The PDK used here is IHP SG13G2 with a modified .lib file: the timing, capacitance and power values were changed, while the .lef, .gds and wire RC files are unchanged. All results below are for the modified .lib, and differ from what the original PDK gives.

$ cat config.mk
export PLATFORM = ihp-sg13g2
export DESIGN_NAME = issue_unit
export DESIGN_NICKNAME = d
export VERILOG_FILES = /design/src/rtl/issue_unit_pkg.sv /design/src/rtl/issue_fifo.sv /design/src/rtl/issue_unit.sv
export SDC_FILE = /design/constraint.sdc
export NUM_CORES = 1
export LEC_CHECK = 0
export BUFFER_PORTS_ARGS = -buffer_cell sg13g2_buf_2
export CORE_ASPECT_RATIO = 0.9
export CORE_MARGIN = 30
export CORE_UTILIZATION = 30
export DETAILED_ROUTE_END_ITERATION = 12
export GPL_TIMING_DRIVEN = 0
export LIB_FILES = /design/modified/sg13g2_stdcell_typ_1p20V_25C.lib
export PLACE_DENSITY = 0.54
export SYNTH_ARGS = -nofsm -noshare
export SYNTH_HDL_FRONTEND = slang
export SYNTH_HIERARCHICAL = 1
export SYNTH_SLANG_ARGS = --single-unit
export TNS_END_PERCENT = 10
$ cat constraint.sdc
create_clock -name clk -period 1 [get_ports clk]
set_input_delay 0.2 -clock clk [delete_from_list [all_inputs] [get_ports clk]]
set_output_delay 0.2 -clock clk [all_outputs]
set_load 0.02 [all_outputs]
$ cat src/rtl/issue_unit_pkg.sv
// Shared definitions for the in-order issue stage: opcode constants, instruction field
// positions, FSM state encoding and small helpers.
package issue_unit_pkg;

  localparam int unsigned UNIT_W = 3;

  localparam logic [UNIT_W-1:0] UNIT_LW   = 3'b000;
  localparam logic [UNIT_W-1:0] UNIT_SW   = 3'b001;
  localparam logic [UNIT_W-1:0] UNIT_ADD  = 3'b010;
  localparam logic [UNIT_W-1:0] UNIT_MUL  = 3'b011;
  localparam logic [UNIT_W-1:0] UNIT_MV   = 3'b100;
  localparam logic [UNIT_W-1:0] UNIT_HALT = 3'b101;

  // Field positions inside the 64-bit decoded instruction word.
  localparam int unsigned INSTR_W    = 64;
  localparam int unsigned UNIT_LSB   = 61;
  localparam int unsigned HASIMM_BIT = 60;
  localparam int unsigned R1_LSB     = 54;
  localparam int unsigned R2_LSB     = 48;
  localparam int unsigned R3_LSB     = 42;
  localparam int unsigned IMM_LSB    = 0;

  typedef enum logic [1:0] {
    StIdle,
    StIssue,
    StWait,
    StBackoff
  } issue_state_e;

  // Units 110/111 have no reservation station and are dropped.
  function automatic logic unit_is_legal(input logic [UNIT_W-1:0] unit);
    case (unit)
      UNIT_LW, UNIT_SW, UNIT_ADD, UNIT_MUL, UNIT_MV, UNIT_HALT: return 1'b1;
      default: return 1'b0;
    endcase
  endfunction

  function automatic logic [31:0] sat_inc(input logic [31:0] val);
    return (val == 32'hFFFF_FFFF) ? val : val + 32'd1;
  endfunction

endpackage

$ cat src/rtl/issue_fifo.sv
// Synchronous show-ahead FIFO holding decoded instruction words ahead of the issue FSM.
module issue_fifo
  import issue_unit_pkg::*;
#(
  parameter int unsigned DEPTH = 4,
  parameter int unsigned WIDTH = 64
) (
  input  logic             clk,
  input  logic             rst_n,
  input  logic             push,
  input  logic [WIDTH-1:0] wdata,
  input  logic             pop,
  output logic [WIDTH-1:0] head,
  output logic             empty,
  output logic             full
);

  localparam int unsigned PtrW = $clog2(DEPTH);

  logic [WIDTH-1:0] mem_q [DEPTH];
  logic [PtrW-1:0]  wr_ptr_q, rd_ptr_q;
  logic [PtrW:0]    count_q;
  logic             do_push, do_pop;

  assign empty   = (count_q == '0);
  assign full    = (count_q == (PtrW+1)'(DEPTH));
  assign do_pop  = pop && !empty;
  // A push into a full FIFO is allowed when the head leaves in the same cycle.
  assign do_push = push && (!full || do_pop);
  assign head    = mem_q[rd_ptr_q];

  // Pointer and occupancy bookkeeping; pointers wrap naturally at the power-of-two depth.
  always_ff @(posedge clk or negedge rst_n) begin
    if (!rst_n) begin
      wr_ptr_q <= '0;
      rd_ptr_q <= '0;
      count_q  <= '0;
    end else begin
      if (do_push) wr_ptr_q <= wr_ptr_q + 1'b1;
      if (do_pop)  rd_ptr_q <= rd_ptr_q + 1'b1;
      unique case ({do_push, do_pop})
        2'b10:   count_q <= count_q + 1'b1;
        2'b01:   count_q <= count_q - 1'b1;
        default: count_q <= count_q;
      endcase
    end
  end

  // Storage array; contents are only meaningful while count_q covers them.
  always_ff @(posedge clk) begin
    if (do_push) mem_q[wr_ptr_q] <= wdata;
  end

endmodule

$ cat src/rtl/issue_unit.sv
// In-order issue stage: buffers fetched instructions, offers them one at a time to the
// reservation stations, backs off and retries when a station is full, and stops at halt.
module issue_unit
  import issue_unit_pkg::*;
#(
  parameter int unsigned FIFO_DEPTH = 4,
  parameter int unsigned REG_W      = 6,
  parameter int unsigned WORD_W     = 32,
  parameter int unsigned BACKOFF    = 2
) (
  input  logic               clk,
  input  logic               rst_n,
  input  logic               in_valid,
  input  logic [63:0]        in_instr,
  output logic               in_ready,
  output logic               rs_en,
  output logic [2:0]         rs_unit,
  output logic [REG_W-1:0]   rs_reg1,
  output logic [REG_W-1:0]   rs_reg2,
  output logic [REG_W-1:0]   rs_reg3,
  output logic               rs_hasimm,
  output logic [WORD_W-1:0]  rs_imm,
  input  logic               rs_ack,
  input  logic               rs_ok,
  output logic               halted,
  output logic               illegal,
  output logic [31:0]        issue_cnt,
  output logic [31:0]        stall_cnt
);

  localparam int unsigned BoW = $clog2(BACKOFF + 1);

  issue_state_e       state_q;
  logic               rs_en_q, rs_hasimm_q, halted_q, illegal_q;
  logic [UNIT_W-1:0]  rs_unit_q;
  logic [REG_W-1:0]   rs_reg1_q, rs_reg2_q, rs_reg3_q;
  logic [WORD_W-1:0]  rs_imm_q;
  logic [BoW-1:0]     bo_cnt_q;
  logic [31:0]        issue_cnt_q, stall_cnt_q;

  logic [INSTR_W-1:0] head;
  logic               fifo_empty, fifo_full, push, pop;
  logic               unused_head;

  // Reserved bits of the instruction word are carried but never decoded.
  assign unused_head = ^head[R3_LSB-1:WORD_W];

  // Hold off fetch while in reset, when full, or once halted.
  assign in_ready = rst_n && !fifo_full && !halted_q;
  assign push     = in_valid && in_ready;

  // Head leaves only when dropped as illegal or accepted by the RS.
  assign pop = ((state_q == StIssue) && !unit_is_legal(rs_unit_q)) ||
               ((state_q == StWait) && rs_ack && rs_ok);

  issue_fifo #(
    .DEPTH (FIFO_DEPTH),
    .WIDTH (INSTR_W)
  ) u_fifo (
    .clk   (clk),
    .rst_n (rst_n),
    .push  (push),
    .wdata (in_instr),
    .pop   (pop),
    .head  (head),
    .empty (fifo_empty),
    .full  (fifo_full)
  );

  // Issue FSM with registered RS request, back-off counter and statistics.
  always_ff @(posedge clk or negedge rst_n) begin
    if (!rst_n) begin
      state_q     <= StIdle;
      rs_en_q     <= 1'b0;
      rs_unit_q   <= '0;
      rs_reg1_q   <= '0;
      rs_reg2_q   <= '0;
      rs_reg3_q   <= '0;
      rs_hasimm_q <= 1'b0;
      rs_imm_q    <= '0;
      bo_cnt_q    <= '0;
      halted_q    <= 1'b0;
      illegal_q   <= 1'b0;
      issue_cnt_q <= '0;
      stall_cnt_q <= '0;
    end else begin
      rs_en_q <= 1'b0;
      unique case (state_q)
        StIdle: begin
          if (!fifo_empty && !halted_q) begin
            state_q     <= StIssue;
            // Request pulse coincides with the ISSUE cycle; illegal heads never pulse.
            rs_en_q     <= unit_is_legal(head[UNIT_LSB +: UNIT_W]);
            rs_unit_q   <= head[UNIT_LSB +: UNIT_W];
            rs_hasimm_q <= head[HASIMM_BIT];
            rs_reg1_q   <= head[R1_LSB +: REG_W];
            rs_reg2_q   <= head[R2_LSB +: REG_W];
            rs_reg3_q   <= head[R3_LSB +: REG_W];
            rs_imm_q    <= head[IMM_LSB +: WORD_W];
          end
        end
        StIssue: begin
          if (unit_is_legal(rs_unit_q)) begin
            state_q <= StWait;
          end else begin
            illegal_q <= 1'b1;
            state_q   <= StIdle;
          end
        end
        StWait: begin
          if (rs_ack) begin
            if (rs_ok) begin
              issue_cnt_q <= sat_inc(issue_cnt_q);
              if (rs_unit_q == UNIT_HALT) halted_q <= 1'b1;
              state_q <= StIdle;
            end else begin
              bo_cnt_q <= BoW'(BACKOFF);
              state_q  <= StBackoff;
            end
          end
        end
        StBackoff: begin
          stall_cnt_q <= sat_inc(stall_cnt_q);
          bo_cnt_q    <= bo_cnt_q - 1'b1;
          // Last idle cycle: re-offer the same entry, fields are still held.
          if (bo_cnt_q == BoW'(1)) begin
            rs_en_q <= 1'b1;
            state_q <= StIssue;
          end
        end
        default: state_q <= StIdle;
      endcase
    end
  end

  assign rs_en     = rs_en_q;
  assign rs_unit   = rs_unit_q;
  assign rs_reg1   = rs_reg1_q;
  assign rs_reg2   = rs_reg2_q;
  assign rs_reg3   = rs_reg3_q;
  assign rs_hasimm = rs_hasimm_q;
  assign rs_imm    = rs_imm_q;
  assign halted    = halted_q;
  assign illegal   = illegal_q;
  assign issue_cnt = issue_cnt_q;
  assign stall_cnt = stall_cnt_q;

endmodule
$ cat ihp-sg13g2_excerpts/config.mk
# From ihp-sg13g2/config.mk (excerpt)
# A value set with ?= is a default, which the design's own settings replace.
export DONT_USE_CELLS += \
sg13g2_lgcp_1 \
sg13g2_sighold \
sg13g2_slgcp_1 \
sg13g2_dfrbp_2
export CORE_MARGIN ?= 17.5
export PLACE_DENSITY ?= 0.65
export MIN_ROUTING_LAYER    ?= Metal2
export MAX_ROUTING_LAYER    ?= Metal5
$ cat ihp-sg13g2_excerpts/tech.lef
# From ihp-sg13g2/lef/sg13g2_tech.lef (excerpt)
LAYER Metal2
  TYPE ROUTING ;
  DIRECTION VERTICAL ;
  PITCH 0.48 ;
  WIDTH 0.20 ;
END Metal2
LAYER Metal3
  TYPE ROUTING ;
  DIRECTION HORIZONTAL ;
  PITCH 0.42 ;
  WIDTH 0.20 ;
END Metal3
LAYER Metal4
  TYPE ROUTING ;
  DIRECTION VERTICAL ;
  PITCH 0.48 ;
  WIDTH 0.20 ;
END Metal4
LAYER Metal5
  TYPE ROUTING ;
  DIRECTION HORIZONTAL ;
  PITCH 0.42 ;
  WIDTH 0.20 ;
END Metal5
# From ihp-sg13g2/lef/sg13g2_stdcell.lef (excerpt)
SITE CoreSite
  CLASS CORE ;
  SIZE 0.48 BY 3.78 ;
END CoreSite
$ cat ihp-sg13g2_excerpts/setRC.tcl
# From ihp-sg13g2/setRC.tcl (excerpt)
# kohm/um and pF/um, for estimates until the routed wires are extracted.
set_layer_rc -layer Metal2 -resistance 2.53519E-03 -capacitance 1.69121E-04
set_layer_rc -layer Metal3 -resistance 1.54329E-03 -capacitance 1.82832E-04
set_layer_rc -layer Metal4 -resistance 6.31424E-04 -capacitance 1.66454E-04
set_layer_rc -layer Metal5 -resistance 6.84051E-04 -capacitance 8.57431E-05
set_wire_rc -signal -resistance 2.07259E-03 -capacitance 1.73072E-04
set_wire_rc -clock -resistance 2.48603E-03 -capacitance 1.44812E-04
$ cat ihp-sg13g2_excerpts/modified/cells.lib
/* modified .lib (not the original values) */
/* Excerpt of the modified library that the flow read. It holds, for a selection of cell families,
   the type with the most total area after synthesis (run 1). It also covers part of the worst setup
   path after synthesis (run 1). Delay tables are given for some arcs of that path, cut to the rows
   and columns near its slews and loads. Where several tables fit an arc's edges, the slowest sets
   its delay; tables that set no delay on this path are left out. The other tables are samples, cut
   to their first index points. Other cells, attributes and tables are omitted. */
/* /design/modified/sg13g2_stdcell_typ_1p20V_25C.lib (modified) */
library (sg13g2_stdcell_typ_1p20V_25C) {
  delay_model : table_lookup;
  capacitive_load_unit (1,pf);
  leakage_power_unit : "1pW";
  time_unit : "1ns";
  voltage_unit : "1V";
  nom_voltage : 1.2;
  power_lut_template (POWER_7x7ds1) {
    variable_1 : input_transition_time;
    variable_2 : total_output_net_capacitance;
  }
  lu_table_template (TIMING_DELAY_7x7ds1) {
    variable_1 : input_net_transition;
    variable_2 : total_output_net_capacitance;
  }
  power_lut_template (passive_POWER_7x1ds1) {
    variable_1 : input_transition_time;
  }
  cell (sg13g2_a21oi_1) {
    area : 9.072;
    cell_leakage_power : 104.174;
    pin (Y) {
      direction : "output";
      function : "!((A1*A2)+B1)";
    }
    pin (A1) {
      direction : "input";
      capacitance : 0.00373726;
    }
    pin (A2) {
      direction : "input";
      capacitance : 0.00378137;
    }
    pin (B1) {
      direction : "input";
      capacitance : 0.00356908;
    }
  }
  cell (sg13g2_a21oi_2) {
    area : 14.5152;
    pin (Y) {
      direction : "output";
      function : "!((A1*A2)+B1)";
      timing () {
        related_pin : "B1";
        timing_sense : negative_unate;
        timing_type : combinational;
        when : "(A1 * !A2)";
        cell_rise (TIMING_DELAY_7x7ds1) {
          index_1 ("0.0186, 0.0966, 0.174");
          index_2 ("0.001, 0.0468");
          values ( \
            "0.0414052, 0.182514", \
            "0.0680359, 0.218807", \
            "0.083604, 0.253725" \
          );
        }
      }
    }
    pin (A1) {
      direction : "input";
      capacitance : 0.00720817;
    }
    pin (A2) {
      direction : "input";
      capacitance : 0.00753955;
    }
    pin (B1) {
      direction : "input";
      capacitance : 0.00699374;
    }
  }
  cell (sg13g2_and2_1) {
    area : 9.072;
    pin (X) {
      direction : "output";
      function : "(A*B)";
      timing () {
        related_pin : "B";
        timing_sense : positive_unate;
        timing_type : combinational;
        cell_rise (TIMING_DELAY_7x7ds1) {
          index_1 ("0.174, 0.3294, 0.6408");
          index_2 ("0.001, 0.0234");
          values ( \
            "0.127774, 0.201438", \
            "0.159395, 0.235683", \
            "0.202691, 0.287025" \
          );
        }
      }
    }
    pin (A) {
      direction : "input";
      capacitance : 0.00284767;
    }
    pin (B) {
      direction : "input";
      capacitance : 0.00284045;
    }
  }
  cell (sg13g2_and4_1) {
    area : 14.5152;
    cell_leakage_power : 101.779;
    pin (X) {
      direction : "output";
      function : "(A*B*C*D)";
    }
    pin (A) {
      direction : "input";
      capacitance : 0.00265414;
    }
    pin (B) {
      direction : "input";
      capacitance : 0.00279528;
    }
    pin (C) {
      direction : "input";
      capacitance : 0.00279013;
    }
    pin (D) {
      direction : "input";
      capacitance : 0.00279905;
    }
  }
  cell (sg13g2_buf_16) {
    area : 45.36;
    cell_leakage_power : 1080.6;
    pin (X) {
      direction : "output";
      function : "A";
      timing () {
        related_pin : "A";
        timing_sense : positive_unate;
        timing_type : combinational;
        cell_rise (TIMING_DELAY_7x7ds1) {
          index_1 ("0.0186, 0.0966, 0.174");
          index_2 ("0.001, 0.3744");
          values ( \
            "0.0402981, 0.0935582", \
            "0.0673992, 0.121519", \
            "0.0849787, 0.14055" \
          );
        }
      }
      internal_power () {
        related_pin : "A";
        rise_power (POWER_7x7ds1) {
          index_1 ("0.0186, 0.0966, 0.174");
          index_2 ("0.001, 0.3744, 0.624");
          values ( \
            "0.0776423, 0.086403, 0.086987", \
            "0.0764214, 0.0825021, 0.0845202", \
            "0.0776651, 0.0811695, 0.0817736" \
          );
        }
      }
    }
    pin (A) {
      direction : "input";
      capacitance : 0.0204599;
    }
  }
  cell (sg13g2_dfrbpq_1) {
    area : 48.9888;
    cell_leakage_power : 459.464;
    pin (Q) {
      direction : "output";
      function : "IQ";
      timing () {
        related_pin : "CLK";
        timing_sense : non_unate;
        timing_type : rising_edge;
        cell_rise (TIMING_DELAY_7x7ds1) {
          index_1 ("0.0186, 0.0966");
          index_2 ("0.001, 0.0234");
          values ( \
            "0.10004, 0.141796", \
            "0.124085, 0.166209" \
          );
        }
      }
    }
    pin (CLK) {
      direction : "input";
      capacitance : 0.00254811;
      internal_power () {
        rise_power (passive_POWER_7x1ds1) {
          index_1 ("0.0186, 0.0966, 0.174");
          values ( \
            "0.00905838, 0.00874161, 0.00876326" \
          );
        }
      }
    }
    pin (D) {
      direction : "input";
      capacitance : 0.00130605;
    }
    pin (RESET_B) {
      direction : "input";
      capacitance : 0.00467973;
    }
    ff (IQ,IQN) {
      clear : "RESET_B'";
      clocked_on : "CLK";
      next_state : "D";
    }
  }
  cell (sg13g2_inv_1) {
    area : 5.4432;
    cell_leakage_power : 37.8019;
    pin (Y) {
      direction : "output";
      function : "!(A)";
      timing () {
        related_pin : "A";
        timing_sense : negative_unate;
        timing_type : combinational;
        cell_fall (TIMING_DELAY_7x7ds1) {
          index_1 ("0.0186, 0.0966");
          index_2 ("0.001, 0.0234");
          values ( \
            "0.0182931, 0.0663763", \
            "0.0365095, 0.108422" \
          );
        }
      }
    }
    pin (A) {
      direction : "input";
      capacitance : 0.00344094;
    }
  }
  cell (sg13g2_mux2_1) {
    area : 18.144;
    cell_leakage_power : 123.169;
    pin (X) {
      direction : "output";
      function : "(!S*A0)+(S*A1)";
      timing () {
        related_pin : "S";
        timing_sense : negative_unate;
        timing_type : combinational;
        when : "(A0 * !A1)";
        cell_fall (TIMING_DELAY_7x7ds1) {
          index_1 ("0.0186, 0.0966");
          index_2 ("0.001, 0.0234");
          values ( \
            "0.101183, 0.149419", \
            "0.125554, 0.173738" \
          );
        }
      }
      internal_power () {
        related_pin : "S";
        rise_power (POWER_7x7ds1) {
          index_1 ("0.0186, 0.0966");
          index_2 ("0.001, 0.0234");
          values ( \
            "0.00962138, 0.0100248", \
            "0.00952456, 0.00990753" \
          );
        }
      }
    }
    pin (A0) {
      direction : "input";
      capacitance : 0.00300299;
    }
    pin (A1) {
      direction : "input";
      capacitance : 0.00311538;
    }
    pin (S) {
      direction : "input";
      capacitance : 0.00545433;
    }
  }
  cell (sg13g2_nand2_1) {
    area : 7.2576;
    cell_leakage_power : 80.4331;
    pin (Y) {
      direction : "output";
      function : "!(A*B)";
      timing () {
        related_pin : "B";
        timing_sense : negative_unate;
        timing_type : combinational;
        cell_rise (TIMING_DELAY_7x7ds1) {
          index_1 ("0.0186, 0.0966, 0.174");
          index_2 ("0.001, 0.0234, 0.039");
          values ( \
            "0.0209185, 0.0712872, 0.105493", \
            "0.0412669, 0.105444, 0.14063", \
            "0.0520909, 0.132799, 0.171788" \
          );
        }
      }
    }
    pin (A) {
      direction : "input";
      capacitance : 0.0026262;
    }
    pin (B) {
      direction : "input";
      capacitance : 0.00271009;
    }
  }
  cell (sg13g2_nor3_1) {
    area : 9.072;
    cell_leakage_power : 69.4114;
    pin (Y) {
      direction : "output";
      function : "!(A+B+C)";
      timing () {
        related_pin : "A";
        timing_sense : negative_unate;
        timing_type : combinational;
        cell_rise (TIMING_DELAY_7x7ds1) {
          index_1 ("0.0186, 0.0966");
          index_2 ("0.001, 0.0234, 0.039");
          values ( \
            "0.0698576, 0.250798, 0.375049", \
            "0.0931294, 0.275715, 0.400356" \
          );
        }
      }
    }
    pin (A) {
      direction : "input";
      capacitance : 0.00379383;
    }
    pin (B) {
      direction : "input";
      capacitance : 0.00380805;
    }
    pin (C) {
      direction : "input";
      capacitance : 0.00365244;
    }
  }
  cell (sg13g2_o21ai_1) {
    area : 9.072;
    cell_leakage_power : 126.64;
    pin (Y) {
      direction : "output";
      function : "!((A1+A2)*B1)";
      timing () {
        related_pin : "A1";
        timing_sense : negative_unate;
        timing_type : combinational;
        cell_rise (TIMING_DELAY_7x7ds1) {
          index_1 ("0.0186, 0.0966, 0.174");
          index_2 ("0.001, 0.0234, 0.039");
          values ( \
            "0.043447, 0.145358, 0.21514", \
            "0.0619764, 0.166421, 0.236387", \
            "0.0740246, 0.184447, 0.254669" \
          );
        }
      }
    }
    pin (A1) {
      direction : "input";
      capacitance : 0.00296696;
    }
    pin (A2) {
      direction : "input";
      capacitance : 0.00293973;
    }
    pin (B1) {
      direction : "input";
      capacitance : 0.00282447;
    }
  }
  cell (sg13g2_or2_1) {
    area : 9.072;
    cell_leakage_power : 75.8307;
    pin (X) {
      direction : "output";
      function : "(A+B)";
      timing () {
        related_pin : "A";
        timing_sense : positive_unate;
        timing_type : combinational;
        cell_rise (TIMING_DELAY_7x7ds1) {
          index_1 ("0.0186, 0.0966, 0.174");
          index_2 ("0.001, 0.0234");
          values ( \
            "0.054112, 0.117447", \
            "0.0897892, 0.153627", \
            "0.112797, 0.177469" \
          );
        }
      }
    }
    pin (A) {
      direction : "input";
      capacitance : 0.00246875;
    }
    pin (B) {
      direction : "input";
      capacitance : 0.00229712;
    }
  }
  cell (sg13g2_tiehi) {
    area : 7.2576;
    cell_leakage_power : 45.2916;
    pin (L_HI) {
      direction : "output";
      function : "1";
    }
  }
  cell (sg13g2_xnor2_1) {
    area : 14.5152;
    cell_leakage_power : 93.4882;
    pin (Y) {
      direction : "output";
      function : "!(A^B)";
      timing () {
        related_pin : "A";
        timing_sense : non_unate;
        timing_type : combinational;
        cell_rise (TIMING_DELAY_7x7ds1) {
          index_1 ("0.0186, 0.0966");
          index_2 ("0.001, 0.0234");
          values ( \
            "0.0369893, 0.126762", \
            "0.0557177, 0.148636" \
          );
        }
      }
    }
    pin (A) {
      direction : "input";
      capacitance : 0.00624019;
    }
    pin (B) {
      direction : "input";
      capacitance : 0.00564802;
    }
  }
}
(results with the modified .lib)
## Cells and area after synthesis (run 1), for the excerpt's cell types

Cells by type:

| library cell | number | area of all instances (µm²) |
|---|---|---|
| dfrbpq_1 | 388 | 19,007.7 |
| mux2_1 | 310 | 5,624.6 |
| buf_16 | 14 | 635.0 |
| xnor2_1 | 25 | 362.9 |
| nand2_1 | 30 | 217.7 |
| nor3_1 | 20 | 181.4 |
| and4_1 | 10 | 145.2 |
| a21oi_1 | 15 | 136.1 |
| inv_1 | 23 | 125.2 |
| and2_1 | 13 | 117.9 |
| o21ai_1 | 11 | 99.8 |
| or2_1 | 4 | 36.3 |
| a21oi_2 | 1 | 14.5 |
| tiehi | 1 | 7.3 |
| types not in the excerpt (28) | 266 | 4,759.0 |
| total | 1,131 | 31,470.6 |

## Worst setup path after synthesis (run 1), arc by arc

No wires, ideal clock.

- Kind: reg-to-reg
- Launch clock arrival: 0.0000 ns

Arc by arc:

| library cell | timing arc | edges | slew at the input (ns) | fanout | output load (pF) | arc delay (ns) |
|---|---|---|---|---|---|---|
| dfrbpq_1 | CLK -> Q | rise -> rise | 0.0000 | 1 | 0.0208 | 0.1311 |
| buf_16 | A -> X | rise -> rise | 0.0596 | 8 | 0.0316 | 0.0590 |
| nor2_2 | A -> Y | rise -> fall | 0.0171 | 4 | 0.0174 | 0.0390 |
| nand2_1 | B -> Y | fall -> rise | 0.0396 | 2 | 0.0066 | 0.0398 |
| inv_1 | A -> Y | rise -> fall | 0.0345 | 1 | 0.0038 | 0.0287 |
| nor3_1 | A -> Y | fall -> rise | 0.0198 | 2 | 0.0229 | 0.2472 |
| and2_1 | B -> X | rise -> rise | 0.2890 | 3 | 0.0080 | 0.1750 |
| nand2_1 | A -> Y | rise -> fall | 0.0541 | 1 | 0.0068 | 0.0530 |
| a21oi_2 | B1 -> Y | fall -> rise | 0.0445 | 3 | 0.0122 | 0.0854 |
| and2_2 | B -> X | rise -> rise | 0.0817 | 1 | 0.0208 | 0.1534 |
| buf_16 | A -> X | rise -> rise | 0.0630 | 10 | 0.1468 | 0.0767 |
| buf_16 | A -> X | rise -> rise | 0.0370 | 10 | 0.0550 | 0.0544 |
| mux2_1 | S -> X | rise -> fall | 0.0204 | 1 | 0.0013 | 0.1024 |

- Arrival: 1.2452 ns
- Required time: 0.9242 ns
- Path slack: -0.3210 ns

(results with the modified .lib)
==> flow_summary.toml, run 1 <==
[status]
status = "finished, violations left"
violations = "setup timing"

[power_and_ir_drop]
finalPower_mw = 52.0
power.density_nw_per_um2 = 1430
leakage_nw = 3060
ir_worst_vdd_mv = 17.5

[final_layout]
most-common-layout-cells = "317 x dfrbpq_1, 270 x mux2_1, 216 x tiehi"
final_common_cell = "dfrbpq_1"
layout.nets = 1667
finish.utilization_pct = 38.6
final-seq-area_sq_um = 17100
nFillCells = 5592
finalInstanceArea_sq_um = 36400
syn_to_final_growth_pct = 28.1
fin_cells = 1601
drive_gt1_share_pct = 26.6
multi_input_area_sq_um = 10000
diodes = 0

[sta]
slew_violations = 0
min_period_over_period_pct = 127
rsz0062_at_grt = "true"
layout_setup_ws_ns = -0.271
period_needed_ns = 1.27
whs_ns = 0.144
fin_setup_tns_ns = -49.66
drv_fanout = 0
maxSlewHeadroom_pct = 86.4
fin_skew_ns = 0.00623
hold_viol = 0
finalSetupViolations = 255
fmax_mhz = 787
worst_slew_pin_slew_ns = 0.342

[job]
cap_viol_max_count = 0

[logic_synthesis]
yosysWarnings = 4
synth_area_sq_um = 28400
syn_inst = 1041
synth.avg_cell_area_sq_um = 27.3

[setup_path]
path_class = "primary input to register"
worstReg2RegStart = "u_fifo/count_q[0]"
crit_path_start = "rst_n"
end_kind = "register"
crit_arrival_ns = 1.40
slowest_delay_ns = 0.16
crit_slowest_cell = "and2_2"
start_kind = "primary input"
required_ns = 1.13
worstPathMaxFanout = 8
cp_common_cell = "buf_16"
r2r_slack_ns = -0.23
crit_chain = "buf_8 > buf_16 > buf_8 > buf_16 > buf_8 > inv_2 > nor3_2 > and2_2 > nand2_2 > a21oi_2 > and2_2 > buf_16 > buf_16 > buf_2 > buf_16 > mux2_1"
r2r_end = "u_fifo/mem_q[3][42]"
rr_worst_depth = 14

[clock_network]
cts_root_buffer = "buf_16"
cts_tree = "built"
htreeDepth = 3
path_clk_slew_ns = 0.02
hold_buffers = 0
numCtsBuffers = 53
insertion_delay_ns = 0.21
cts_buffer_depth = 3
clock-sinks = 348

[placed_design]
gp_congestion = 0.527
placedInstanceArea_sq_um = 32100
port_buffers = 180
dpl_worst_slack_ns = -1.83
hpwlAfterDp_mm = 44.6
place_inst = 1502

[grt]
grt_overflow = 0
grtUsagemetal4_pct = 0.0471
grt_pass1_wl_mm = 85.7
antenna_found_initial = 0
grt_pass1_vias = 10600
grt_util_metal2_pct = 13.0
grt-busiest-layer = "Metal2"
grt_max_degree = 9
use_metal3_pct = 10.0
grt.total_usage_pct = 5.71

[floorplan]
num_tap_cells = 0
io_pins = 191
fp.dieH_um = 352
rows = 77
core_region_area_sq_um = 94300
dieArea_sq_um = 135000
fp.dieW_um = 384
start_util_pct = 30.1

[detailed_routing]
via_per_inst = 5.88
wl_mm = 59.5
wl_per_cell_um = 37.1
first_pass_iters = 4
ant_nets = 0
drc = 0
detail_route.iter0.violations = 346
vias = 9407

[min_path]
hold_depth = 2
min_from = "in_instr[61]"
hold_path.class = "primary input to register"
whs_endpoint = "u_fifo/mem_q[2][61]"
-- timing repair --
action | CTS | global route
endpoints found under the hold margin | 0 | 0
setup endpoints to repair | 337 | 325
resized for setup | 181 | 43
setup buffers | 48 | 9
pin swaps | 31 | 23
-- layer usage --
layer   up-vias  wire, um  part of all wire (%)
Metal1     5022         -                     -
Metal4        0       286                  0.48
Metal5        -         0                     0
Metal3       36     28600                    48
Metal2     4349     30500                    51
-- report_power, final --
group	total (mW)	internal, mW	switching, mW
Sequential	24.3	22.1	2.18
Clock	13.4	8.88	4.47
Combinational	14.4	9.04	5.35
-- layout make-up --
cell class | instances | share of cell area (%)
Sequential cell | 348 | 47.0
Multi-Input combinational cell | 599 | 27.6
Timing Repair Buffer | 289 | 9.83
Clock buffer | 58 | 7.17
Tie cell | 216 | 4.31
Buffer | 67 | 3.69
Inverter | 24 | 0.384
-- critical path, delay by kind of cell --
family                 cells  cell delay, ns
AOI/OAI and AO/OA          1            0.09
buffers and inverters     10            0.54
muxes                      1            0.10
and+or+nand+nor            4            0.46
-- worst max-delay path by stage --
| stage | to | slack (ns) | cells past startpoint |
|---|---|---|---|
| after floorplan | u_fifo/mem_q[1][10] | -0.14 | 12 |
| after global placement | u_fifo/mem_q[1][17] | -1.57 | 10 |
| after detailed placement | u_fifo/mem_q[1][12] | -1.83 | 17 |
| after CTS | u_fifo/mem_q[3][8] | -0.26 | 13 |
| after global routing | u_fifo/mem_q[3][8] | -0.34 | 14 |
| final | u_fifo/mem_q[3][42] | -0.27 | 16 |
-- registers in the layout, summed over array words and instances, names as in the netlist, 3 cells and up --
register,count
u_fifo/mem_q,216
issue_cnt,32
rs_imm,32
stall_cnt,32
rs_reg1,6
rs_reg2,6
rs_reg3,6
rs_unit,3
u_fifo/count_q,3
(Power assumes the default switching activity.)
==> inputs of run 2 (changes only) <==
ABC_AREA = 1   (was unset)
BUFFER_PORTS_ARGS = -buffer_cell sg13g2_buf_4   (was -buffer_cell sg13g2_buf_2)
CORE_MARGIN = 25   (was 30)
PLACE_DENSITY = 0.53   (was 0.54)
(results with the modified .lib)
==> flow_summary.toml, run 2 <==
[status]
status = "finished, violations left"
violations = "setup timing"

[power_and_ir_drop]
leakage_nw = 3090
ir_worst_vdd_mv = 46.8
power.density_nw_per_um2 = 875

[sta]
fin_setup_tns_ns = -120.38
fin_skew_ns = 0.00645
layout_setup_ws_ns = -1.03
worst_slew_pin_slew_ns = 0.273
hold_viol = 0
period_needed_ns = 2.03
finalSetupViolations = 285
maxSlewHeadroom_pct = 89.1
slew_violations = 0
min_period_over_period_pct = 203
drv_fanout = 0
fmax_mhz = 492
rsz0062_at_grt = "true"

[grt]
grt_max_degree = 9
grt.total_usage_pct = 7.53
antenna_found_initial = 1
grt_pass1_vias = 15300
grt_pass1_wl_mm = 118
grt_overflow = 0

[setup_path]
r2r_slack_ns = -1.03
crit_path_start = "stall_cnt[0]"
worstReg2RegStart = "stall_cnt[0]"
path_class = "register to register"
crit_arrival_ns = 2.17
end_kind = "register"
start_kind = "register"
required_ns = 1.13
worstPathMaxFanout = 3

[detailed_routing]
via_per_inst = 5.59
vias = 14500
drc = 0
wl_mm = 80.1
ant_nets = 0
wl_per_cell_um = 30.9
first_pass_iters = 4
detail_route.iter0.violations = 724

[floorplan]
rows = 79
num_tap_cells = 0
fp.dieH_um = 353
core_region_area_sq_um = 100000
start_util_pct = 30.5
fp.dieW_um = 387
io_pins = 191
dieArea_sq_um = 137000

[clock_network]
path_clk_slew_ns = 0.02
htreeDepth = 3
cts_buffer_depth = 3
insertion_delay_ns = 0.21
clock-sinks = 348
numCtsBuffers = 53
cts_root_buffer = "buf_16"
cts_tree = "built"

[logic_synthesis]
syn_inst = 1744
synth.avg_cell_area_sq_um = 17.6
yosysWarnings = 4
synth_area_sq_um = 30700

[final_layout]
nFillCells = 6000
final_common_cell = "o21ai_1"
syn_to_final_growth_pct = 40.5
finalInstanceArea_sq_um = 43100
largest_register_ffs = 216
layout.nets = 2658
diodes = 0
most-common-layout-cells = "476 x o21ai_1, 338 x dfrbpq_1, 321 x buf_1"
largest_register = "u_fifo/mem_q"
drive_gt1_share_pct = 24.1

[job]
cap_viol_max_count = 0

[placed_design]
port_buffers = 180
placedInstanceArea_sq_um = 35700
hpwlAfterDp_mm = 57.9
gp_congestion = 0.522

[min_path]
hold_path.class = "primary input to register"
min_from = "in_instr[17]"
-- run 2: per-layer routing --
metal   wire [um]  up-vias  GRT usage [%]
Metal5         84        -              0
Metal2      41800     6665           17.8
Metal4       2320        6          0.376
Metal1          -     7498              -
Metal3      35900      321           12.4
-- run 2: metrics by stage --
step	utilization, %	instances	power, mW	hold WS (ns)	setup slack [ns]
after floorplan	-	1959	20.1	0.168	-0.958
after global placement	34.7	2139	22.5	0.175	-1.36
after global routing	42.9	2592	39.4	0.128	-1.18
after CTS	42.5	2613	37.5	0.109	-0.888
after detailed placement	35.5	2256	23.1	0.177	-1.56
final	42.9	2592	37.7	0.161	-1.03
-- run 2: timing repair --
action | CTS | global route
setup buffers | 341 | 15
pin swaps | 33 | 38
cloned | 0 | 0
hold buffers | 0 | 0
resized for setup | 344 | 125
endpoints found under the hold margin | 0 | 0
setup endpoints to repair | 342 | 341
-- run 2: critical path, stage by stage, from the launching register on --
cell      delay (ns)
dfrbpq_2        0.14
nand3_1         0.10
nor2b_2         0.07
nand4_1         0.07
buf_2           0.07
nor2b_2         0.06
nand4_1         0.15
nor2b_2         0.09
nand4_1         0.08
buf_2           0.08
nor2_2          0.05
nand4_1         0.07
buf_2           0.07
buf_2           0.06
nor2b_2         0.07
nand4_1         0.13
buf_1           0.07
buf_1           0.05
buf_1           0.05
buf_1           0.05
buf_2           0.06
nor2_2          0.05
inv_1           0.03
o21ai_1         0.06
nand2b_1        0.05
inv_1           0.03
nand3_1         0.06
nand2_1         0.04
-- run 2: layout make-up --
class                   count  area [sq um]  area share, %
tie cells                 216          1570           3.64
plain buffers             127          2750           6.37
clock buffers              58          2610           6.05
inverters                 163           916           2.13
repair buffers            576          7460           17.3
flip-flops and latches    348         17100           39.6
multi-input cells        1104         10700           24.9
-- run 2: where the power goes --
| part | total, mW | switching, mW | internal [mW] |
|---|---|---|---|
| logic | 8.07 | 5.06 | 3.01 |
| clock network | 13.3 | 4.45 | 8.88 |
| registers | 16.3 | 0.274 | 16.0 |
-- run 2: worst paths after layout --
path / endpoint / cells after the start
max: stall_cnt[26] / 27
min: u_fifo/mem_q[0][17] / 3
max reg2reg: stall_cnt[26] / 27
min reg2reg: u_fifo/mem_q[1][0] / 2
max in group asynchronous: rs_imm[31] / 4
min in group asynchronous: rs_imm[2] / 2
==> inputs of run 3 (changes only) <==
ABC_AREA = unset   (was 1)
PLACE_DENSITY = 0.54   (was 0.53)
(results with the modified .lib)
==> flow_summary.toml, run 3 (synthesis gave the netlist of run 1 again) <==
[status]
status = "finished, violations left"
violations = "setup timing"

[power_and_ir_drop]
p_sw_mw = 11.9
ir_worst_vdd_mv = 19.7
power.density_nw_per_um2 = 1410
power.share.combinational_pct = 28.2
pwr-share-seq_pct = 46.4
internal_power_mw = 40.6
finalPower_mw = 52.5
p_sw_share_pct = 22.7
leakage_nw = 2960
clkPwrFrac_pct = 25.3

[clock_network]
cts_buffer_depth = 3
insertion_delay_ns = 0.20
numCtsBuffers = 53
cts_root_buffer = "buf_16"
clock-sinks = 348
path_clk_slew_ns = 0.02
cts_tree = "built"
hold_buffers = 0
htreeDepth = 3

[sta]
finalSetupViolations = 246
drv_fanout = 0
whs_ns = 0.137
slew_violations = 0
layout_setup_ws_ns = -0.232
period_needed_ns = 1.23
maxSlewHeadroom_pct = 87.8
hold_viol = 0
fin_skew_ns = 0.00613
worst_slew_pin_slew_ns = 0.305
min_period_over_period_pct = 123
fmax_mhz = 811
rsz0062_at_grt = "true"

[detailed_routing]
top_layer_used = "Metal4"
wl_metal2_mm = 32.4
wl_per_cell_um = 36.2
via_per_inst = 5.77
drc = 0
metal4_wirelength_um = 97
wl_mm = 57.9
first_pass_iters = 5
ant_nets = 0
metal3_length_mm = 25.4
detail_route.iter0.violations = 335
vias = 9228

[placed_design]
place_inst = 1501
gp_congestion = 0.488
port_buffers = 180
dpl_worst_slack_ns = -1.64
hpwlAfterDp_mm = 43.6

[setup_path]
slowest_delay_ns = 0.16
crit_arrival_ns = 1.36
end_kind = "register"
worstPathMaxFanout = 8
cp_common_cell = "buf_16"
path_class = "primary input to register"
crit_buf_inv = 9
crit_slowest_cell = "and2_2"
required_ns = 1.13
start_kind = "primary input"
crit_family = "buffers and inverters"
crit_chain = "buf_8 > buf_16 > buf_8 > inv_1 > nor3_2 > and2_2 > nand2_2 > a21oi_2 > buf_2 > and2_2 > buf_16 > buf_2 > buf_16 > buf_16 > mux2_1"

[grt]
grt_pass1_vias = 10500
antenna_found_initial = 0
grt_pass1_wl_mm = 85.0
grt_max_degree = 9
grt_overflow = 0
grt.total_usage_pct = 5.93

[final_layout]
fin_cells = 1600
most-common-layout-cells = "320 x dfrbpq_1, 270 x mux2_1, 216 x tiehi"
diodes = 0
drive_gt1_share_pct = 27.1
final_common_cell = "dfrbpq_1"
largest_register = "u_fifo/mem_q"
largest_register_ffs = 216
syn_to_final_growth_pct = 31.6
layout.nets = 1666
nFillCells = 5449

[floorplan]
core_region_area_sq_um = 92900
fp.dieW_um = 374
num_tap_cells = 0
rows = 76
fp.dieH_um = 342
io_pins = 191
dieArea_sq_um = 128000
start_util_pct = 30.6

[min_path]
hold_path.class = "primary input to register"

[job]
cap_viol_max_count = 0
==> run 3: cell types whose count changed in the layout (fill, tap and decap cells not counted), sizes merged, moves of 14 or more <==
cell	delta
a21oi	+14
xor2	+14
buf	-348
nand3	-33
nand2	-305
nor2	-48
xnor2	-21
mux2	+221
nor3	+15
o21ai	-465
nor4	+16
inv	-139
mux4	+54
==> run 3: per-stage QoR <==
stage               setup TNS (ns)  utilization (%)  area (sq um)
floorplan                   -20.53                -         30000
global placement           -258.38             35.1         32600
detailed placement         -327.48             35.6         33100
CTS                         -42.04             40.1         37300
global route                -55.98             40.2         37400
finish                      -39.25             40.2         37400
==> run 3: path summary, 6_finish.rpt <==
check | start | to | slack (ns) | cells past startpoint
setup reg to reg | u_fifo/count_q[1] | u_fifo/mem_q[3][27] | -0.21 | 14
hold reg to reg | issue_cnt[21] | issue_cnt[21] | 0.18 | 1
max in group asynchronous | rst_n | issue_cnt[2] | 0.21 | 5
min in group asynchronous | rst_n | rs_unit[0] | 0.18 | 2
setup / recovery | rst_n | u_fifo/mem_q[3][27] | -0.23 | 15
hold / removal | in_instr[61] | u_fifo/mem_q[3][61] | 0.14 | 2
==> run 3: repair_timing <==
action                     in CTS  in global routing
setup endpoints to repair     338                319
pin swaps                      36                 17
cloned                          0                  0
setup buffers                  44                 13
resized for setup             205                 20
==> run 3: area by class of cell <==
cell class	count	area [sq um]	area share, %
Sequential cell	348	17100	45.7
Multi-Input combinational cell	599	10100	27.0
Timing Repair Buffer	288	4580	12.2
Clock buffer	58	2610	6.98
Tie cell	216	1570	4.19
Buffer	67	1310	3.50
Inverter	24	134	0.359
==> run 3: routing by layer <==
layer   vias to the layer above  global-route usage, %
Metal1                     5029                      -
Metal2                     4176                   14.6
Metal3                       23                   9.58
Metal4                        0                      0
Metal5                        -                      0
==> run 3: power by group through the flow <==
stage                     clock, mW  sequential (mW)  combinational [mW]
final                          13.3             24.4                14.8
after global routing           14.1             24.9                16.0
after CTS                      13.5             24.5                15.2
after detailed placement          0             24.5                14.1
after global placement            0             24.4                13.7
after floorplan                   0             24.3                9.44
